### config.mk
export PLATFORM = ihp-sg13g2
export DESIGN_NAME = cycle_sequencer
export DESIGN_NICKNAME = d
export VERILOG_FILES = /design/src/rtl/cpu_pkg.sv /design/src/rtl/mem_wait_timer.sv /design/src/rtl/cycle_sequencer.sv
export SDC_FILE = /design/constraint.sdc
export NUM_CORES = 1
export LEC_CHECK = 0
export BUFFER_PORTS_ARGS = -buffer_cell sg13g2_buf_2
export CAP_MARGIN = 20
export CORE_AREA = 20 20 83 86
export CTS_BUF_LIST = sg13g2_buf_4 sg13g2_buf_8
export CTS_CLUSTER_SIZE = 8
export DETAILED_ROUTE_END_ITERATION = 10
export DIE_AREA = 0 0 103 106
export PLACE_DENSITY_LB_ADDON = 0.12
export SLEW_MARGIN = 0
export SYNTH_ARGS = -nofsm -noshare
export SYNTH_HDL_FRONTEND = slang
export SYNTH_SLANG_ARGS = --single-unit
### constraint.sdc
create_clock -name clk -period 0.95 [get_ports clk]
set_input_delay 0.0475 -clock clk [delete_from_list [all_inputs] [get_ports clk]]
set_output_delay 0.0475 -clock clk [all_outputs]
set_load 0.005 [all_outputs]
### src/rtl/cpu_pkg.sv
// Shared definitions for the multi-cycle RISC-V control path.
// Holds the sequencer state encoding and the wait-timer width.
package cpu_pkg;

   localparam int STATE_W = 3;

   // Wide enough for the largest MEM dwell preload (15 - 1)
   localparam int WAIT_W = 4;

   typedef enum logic [STATE_W-1:0] {
      S_IDLE   = 3'd0,
      S_FETCH  = 3'd1,
      S_DECODE = 3'd2,
      S_EXEC   = 3'd3,
      S_MEM    = 3'd4,
      S_WB     = 3'd5,
      S_HALT   = 3'd6
   } state_t;

endpackage

### src/rtl/mem_wait_timer.sv
// Down-counter that measures how long a memory access dwells.
// Preloaded on 'load', counts down on 'dec', and flags zero.
// Kept separate so later memory-latency models can reuse it.
module mem_wait_timer #(
   parameter int WIDTH = 4
) (
   input  logic             clk,
   input  logic             reset,
   input  logic             load,
   input  logic             dec,
   input  logic [WIDTH-1:0] load_value,
   output logic             zero
);

   logic [WIDTH-1:0] count;

   // Preload takes priority over decrement; the count stops at zero
   always_ff @(posedge clk or posedge reset) begin
      if (reset) begin
         count <= '0;
      end else if (load) begin
         count <= load_value;
      end else if (dec && (count != '0)) begin
         count <= count - 1'b1;
      end
   end

   assign zero = (count == '0);

endmodule

### src/rtl/cycle_sequencer.sv
// Multi-cycle control sequencer for the RISC-V datapath.
// Steps each instruction through FETCH, DECODE, EXEC, optional MEM
// and WB, and drives the datapath strobes from registered state.
// Optional feature: define INSTRET_CNT_EN to build the 32-bit
// retired-instruction counter; otherwise instret reads 0.
module cycle_sequencer #(
   parameter int MEM_WAIT_CYCLES = 1,
   parameter int STATE_W         = 3
) (
   input  logic               clk,
   input  logic               reset,
   input  logic               run,
   input  logic               step,
   input  logic               halt_req,
   input  logic               load_enb,
   input  logic               store_enb,
   input  logic               wenb,
   input  logic               ebreak,
   output logic               ir_load,
   output logic               mem_enb,
   output logic               rf_wenb,
   output logic               pc_write,
   output logic               busy,
   output logic               halted,
   output logic [STATE_W-1:0] state,
   output logic [31:0]        instret
);

   import cpu_pkg::*;

   localparam logic [WAIT_W-1:0] WAIT_PRELOAD = WAIT_W'(MEM_WAIT_CYCLES - 1);

   state_t cur_state;
   state_t next_state;
   logic   single_step;
   logic   next_single_step;
   logic   timer_load;
   logic   timer_dec;
   logic   timer_zero;

   // The MEM dwell counter lives in its own reusable timer
   mem_wait_timer #(
      .WIDTH (WAIT_W)
   ) u_mem_wait_timer (
      .clk        (clk),
      .reset      (reset),
      .load       (timer_load),
      .dec        (timer_dec),
      .load_value (WAIT_PRELOAD),
      .zero       (timer_zero)
   );

   // State register plus the single-step flag that rides along with it
   always_ff @(posedge clk or posedge reset) begin
      if (reset) begin
         cur_state   <= S_IDLE;
         single_step <= 1'b0;
      end else begin
         cur_state   <= next_state;
         single_step <= next_single_step;
      end
   end

   // Next-state logic; halt_req, run and ebreak only matter in IDLE and WB
   always_comb begin
      next_state       = cur_state;
      next_single_step = single_step;
      timer_load       = 1'b0;
      timer_dec        = 1'b0;
      unique case (cur_state)
         S_IDLE: begin
            if (run) begin
               next_state       = S_FETCH;
               next_single_step = 1'b0;
            end else if (step) begin
               next_state       = S_FETCH;
               next_single_step = 1'b1;
            end
         end
         S_FETCH: begin
            next_state = S_DECODE;
         end
         S_DECODE: begin
            next_state = S_EXEC;
         end
         S_EXEC: begin
            if (load_enb || store_enb) begin
               timer_load = 1'b1;
               next_state = S_MEM;
            end else begin
               next_state = S_WB;
            end
         end
         S_MEM: begin
            if (timer_zero) begin
               next_state = S_WB;
            end else begin
               timer_dec = 1'b1;
            end
         end
         S_WB: begin
            if (ebreak) begin
               next_state = S_HALT;
            end else if (halt_req || single_step || !run) begin
               next_state       = S_IDLE;
               next_single_step = 1'b0;
            end else begin
               next_state = S_FETCH;
            end
         end
         S_HALT: begin
            next_state = S_HALT;
         end
         default: begin
            next_state       = S_IDLE;
            next_single_step = 1'b0;
         end
      endcase
   end

   // Strobes decoded from state; rf_wenb also masks stores out of the write-back
   always_comb begin
      ir_load  = (cur_state == S_FETCH);
      mem_enb  = (cur_state == S_MEM);
      pc_write = (cur_state == S_WB);
      rf_wenb  = (cur_state == S_WB) && wenb && !store_enb;
      halted   = (cur_state == S_HALT);
      busy     = (cur_state != S_IDLE) && (cur_state != S_HALT);
   end

   assign state = STATE_W'(cur_state);

`ifdef INSTRET_CNT_EN
   logic [31:0] instret_count;

   // Every WB cycle retires one instruction; the count wraps naturally
   always_ff @(posedge clk or posedge reset) begin
      if (reset) begin
         instret_count <= '0;
      end else if (cur_state == S_WB) begin
         instret_count <= instret_count + 32'd1;
      end
   end

   assign instret = instret_count;
`else
   assign instret = '0;
`endif

endmodule

==> flow_metrics.env <==
export IMPL_critPathSlowestCell="sg13g2_dfrbpq_1"
export IMPL_setup_tns_ps=0
export IMPL_simple_gate_portion_of_the_synthesized_area=0.305
export IMPL_tritoncts="done"
export IMPL_design_core_area_sq_um=3770
export IMPL_die_w_um=103
export IMPL_mean_syn_cell_area_sq_um=12.0
export IMPL_clock_fmax_mhz=1130
export IMPL_part_of_the_total_power_dissipated_in_the_clock_network=0.119
export IMPL_holdCritPathClass="input port to flop"
export IMPL_n_fill_cell=262
export IMPL_critical_path_max_stage_delay_ps=220
export IMPL_worstPathArrival_ps=840
export IMPL_synth_mux_area_fraction=0
export IMPL_via_per_inst=4.75
export IMPL_mostFrequentLayoutCell="sg13g2_tielo"
export IMPL_rsz0062_at_grt="no"
export IMPL_synth_warn=1
export IMPL_finalClockSkew_ps=0.718
export IMPL_period_share=0.931
export IMPL_worstPathRequired_ps=900
export IMPL_synth_xor_xnor_area_share=0
export IMPL_start_util=0.317
export IMPL_post_cts_resized=0
export IMPL_fanout_violations=0
export IMPL_grt_total_usage=0.0365
export IMPL_grt_pass1_vias=638
export IMPL_yosysUniqueCellTypes=24
export IMPL_cts_htree_levels=1
export IMPL_endpoint_kind="output port"
export IMPL_vdd_ir_drop_max_v=0.00747
export IMPL_power_sequential_fraction=0.465
export IMPL_synth_area_sq_um=1200
export IMPL_worst_slew_pin_transition_ps=221
export IMPL_min_path_cells=3
export IMPL_cts_num_sinks=8
export IMPL_cap_viol_max_count=0
export IMPL_die_h_um=106
export IMPL_status="completed"
export IMPL_post_cts_setup_buffers=0
export IMPL_via_count=580
export IMPL_antennaDiodeCount=0
export IMPL_worstHoldStart="step"
export IMPL_share_comb_of_total_power=0.416
export IMPL_power_density_nw_per_um2=1150
export IMPL_wirelength_um=2830
export IMPL_dpl_cell_area_sq_um=1340
export IMPL_worstPathCellList="buf_1, or2_2, a21o_1, buf_2"
export IMPL_leakage_nw=151
export IMPL_setup_viol=0
export IMPL_drv_slew=0
export IMPL_num_io_pins=50
export IMPL_maximum_number_of_pins_on_one_net_before_global_route_repair=9
export IMPL_switching_share=0.325
export IMPL_relative_slew_slack=0.912
export IMPL_holdBufCountCts=0
export IMPL_gp_congestion=0.532
export IMPL_reg2reg_from="state[2]"
export IMPL_cp_top_family="flip-flops"
export IMPL_postSynth_topFlopCell="sg13g2_dfrbpq_1"
export IMPL_grt_overflow_total=0
export IMPL_min_to="state[0]"
export IMPL_synth_compound_gate_area_share=0.106
export IMPL_clk_root_buffer_cell="sg13g2_buf_4"
export IMPL_grt_first_pass_wirelength_um=4150
export IMPL_most_common_layout_cells="32 x sg13g2_tielo, 18 x sg13g2_buf_2, 8 x sg13g2_o21ai_1, 8 x sg13g2_nor2_1, 7 x sg13g2_dfrbpq_1"
export IMPL_postLayoutCellArea_sq_um=1390
export IMPL_drive_gt1_frac=0.205
export IMPL_timing_critical_path_fanout_max=7
export IMPL_wire_length_per_cell_um=23.2
export IMPL_dominant_combinational_cell_family_by_area_after_synthesis="simple AND/OR/NAND/NOR gates"
export IMPL_critPathKind="flop to output port"
export IMPL_n_tap_cell=0
export IMPL_antenna_found_initial=0
export IMPL_ys_ff_latch=8
export IMPL_rr_worst_depth=4
export IMPL_layout_nets=133
export IMPL_power_switching_mw=0.519
export IMPL_num_cts_buffers=3
export IMPL_cp_start_kind="flop"
export IMPL_detailed_place_hpwl_um=2440
export IMPL_r2r_setup_slack_ps=110
export IMPL_worst_r2r_dst="u_mem_wait_timer.count[2]"
export IMPL_clkTransAtPathRegs_ps=40
export IMPL_cp_num_buf_inv=2
export IMPL_synth_seq_area_share=0.327
export IMPL_period_needed_ps=884
export IMPL_synth_cells=100
export IMPL_drt_first_iter_violations=47
export IMPL_remaining_drc_errors=0
export IMPL_fp_dieArea_sq_um=10900
export IMPL_port_buffer_count=17
export IMPL_hold_violations=0
export IMPL_post_route_antenna_net_violation_count=0
export IMPL_p_int_mw=1.08
export IMPL_worstSkewPairLatency_ps=160
export IMPL_first_pass_iters=4
export IMPL_synthToLayoutAreaGrowth_pct=15.9
export IMPL_cts_path_max_buffers=2
export IMPL_fp_row_count=16
-- through the flow --
stage / worst slack (ps) / hold slack (ps) / utilization / cells / power (mW)
finish: 65.9 / 73.5 / 0.368 / 122 / 1.59
global route: 7.33 / 93.2 / 0.368 / 122 / 1.72
CTS: 13.0 / 71.5 / 0.367 / 122 / 1.59
detailed placement: 49.2 / 241 / 0.355 / 119 / 1.40
global placement: 33.5 / 246 / 0.355 / 119 / 1.41
floorplan: 175 / 126 / - / 131 / 1.22
-- power by group through the flow --
stage          registers, mW  logic, mW  clock network [mW]
6_report               0.741      0.663               0.190
5_1_grt                0.759      0.751               0.207
4_1_cts                0.739      0.662               0.191
3_5_place_dp           0.744      0.657                   0
3_3_place_gp           0.740      0.668                   0
2_1_floorplan          0.710      0.513                   0
-- flip-flops by register name (all words and copies together) (netlist names) --
signal	flops
single_step	1
state	3
u_mem_wait_timer.count	4
-- cell families (layout without fill, tap and decap cells) --
kind of cell | Yosys count | count (layout)
DFF | 8 | 8
AOI/OAI and AO/OA | 13 | 13
other | 1 | 32
buffers and inverters | 40 | 31
and+or+nand+nor | 38 | 38
-- cells in the mapped netlist (2+ instances only) --
library cell      n  share of area
sg13g2_nor2_1     8          0.048
sg13g2_nand2b_1   3          0.023
sg13g2_nor3_1     2          0.015
sg13g2_buf_1     32           0.19
sg13g2_nor4_1     6          0.055
sg13g2_nor2b_1    5          0.038
sg13g2_o21ai_1    8          0.061
sg13g2_nand2_1    3          0.018
sg13g2_inv_1      5          0.023
sg13g2_or2_1      3          0.023
sg13g2_or4_1      3          0.036
sg13g2_a21oi_1    3          0.023
sg13g2_dfrbpq_1   8           0.33
-- worst max path at each step --
stage	to	slack [ps]	cells past startpoint	start
6_report	busy	70	4	state[1]
2_1_floorplan	state[0]	180	4	state[2]
3_3_place_gp	u_mem_wait_timer.count[2]	30	4	state[2]
4_1_cts	busy	10	4	state[2]
3_5_place_dp	u_mem_wait_timer.count[2]	50	4	state[2]
5_1_grt	ir_load	7	4	state[0]
-- layer usage --
metal | routed length [um] | global-route usage | vias up
Metal1 | - | - | 316
Metal2 | 1390 | 0.0823 | 253
Metal3 | 1400 | 0.0658 | 11
Metal4 | 44 | 0 | 0
Metal5 | 0 | 0 | -
-- area by class of cell --
class	instances	area, sq um	area share
clock buffer	3	43.5	0.0314
inverter	5	27.2	0.0196
multi-input combinational	51	492	0.354
sequential	8	394	0.284
tie	32	232	0.167
timing repair buffer	23	200	0.144
-- worst reg2reg max path, delay by kind of cell (launching register included) --
kind | cells | stage delay, ps
buffers and inverters | 1 | 100
DFF | 1 | 220
and+or+nand+nor | 3 | 390
Power figures use the tool's default switching activity.
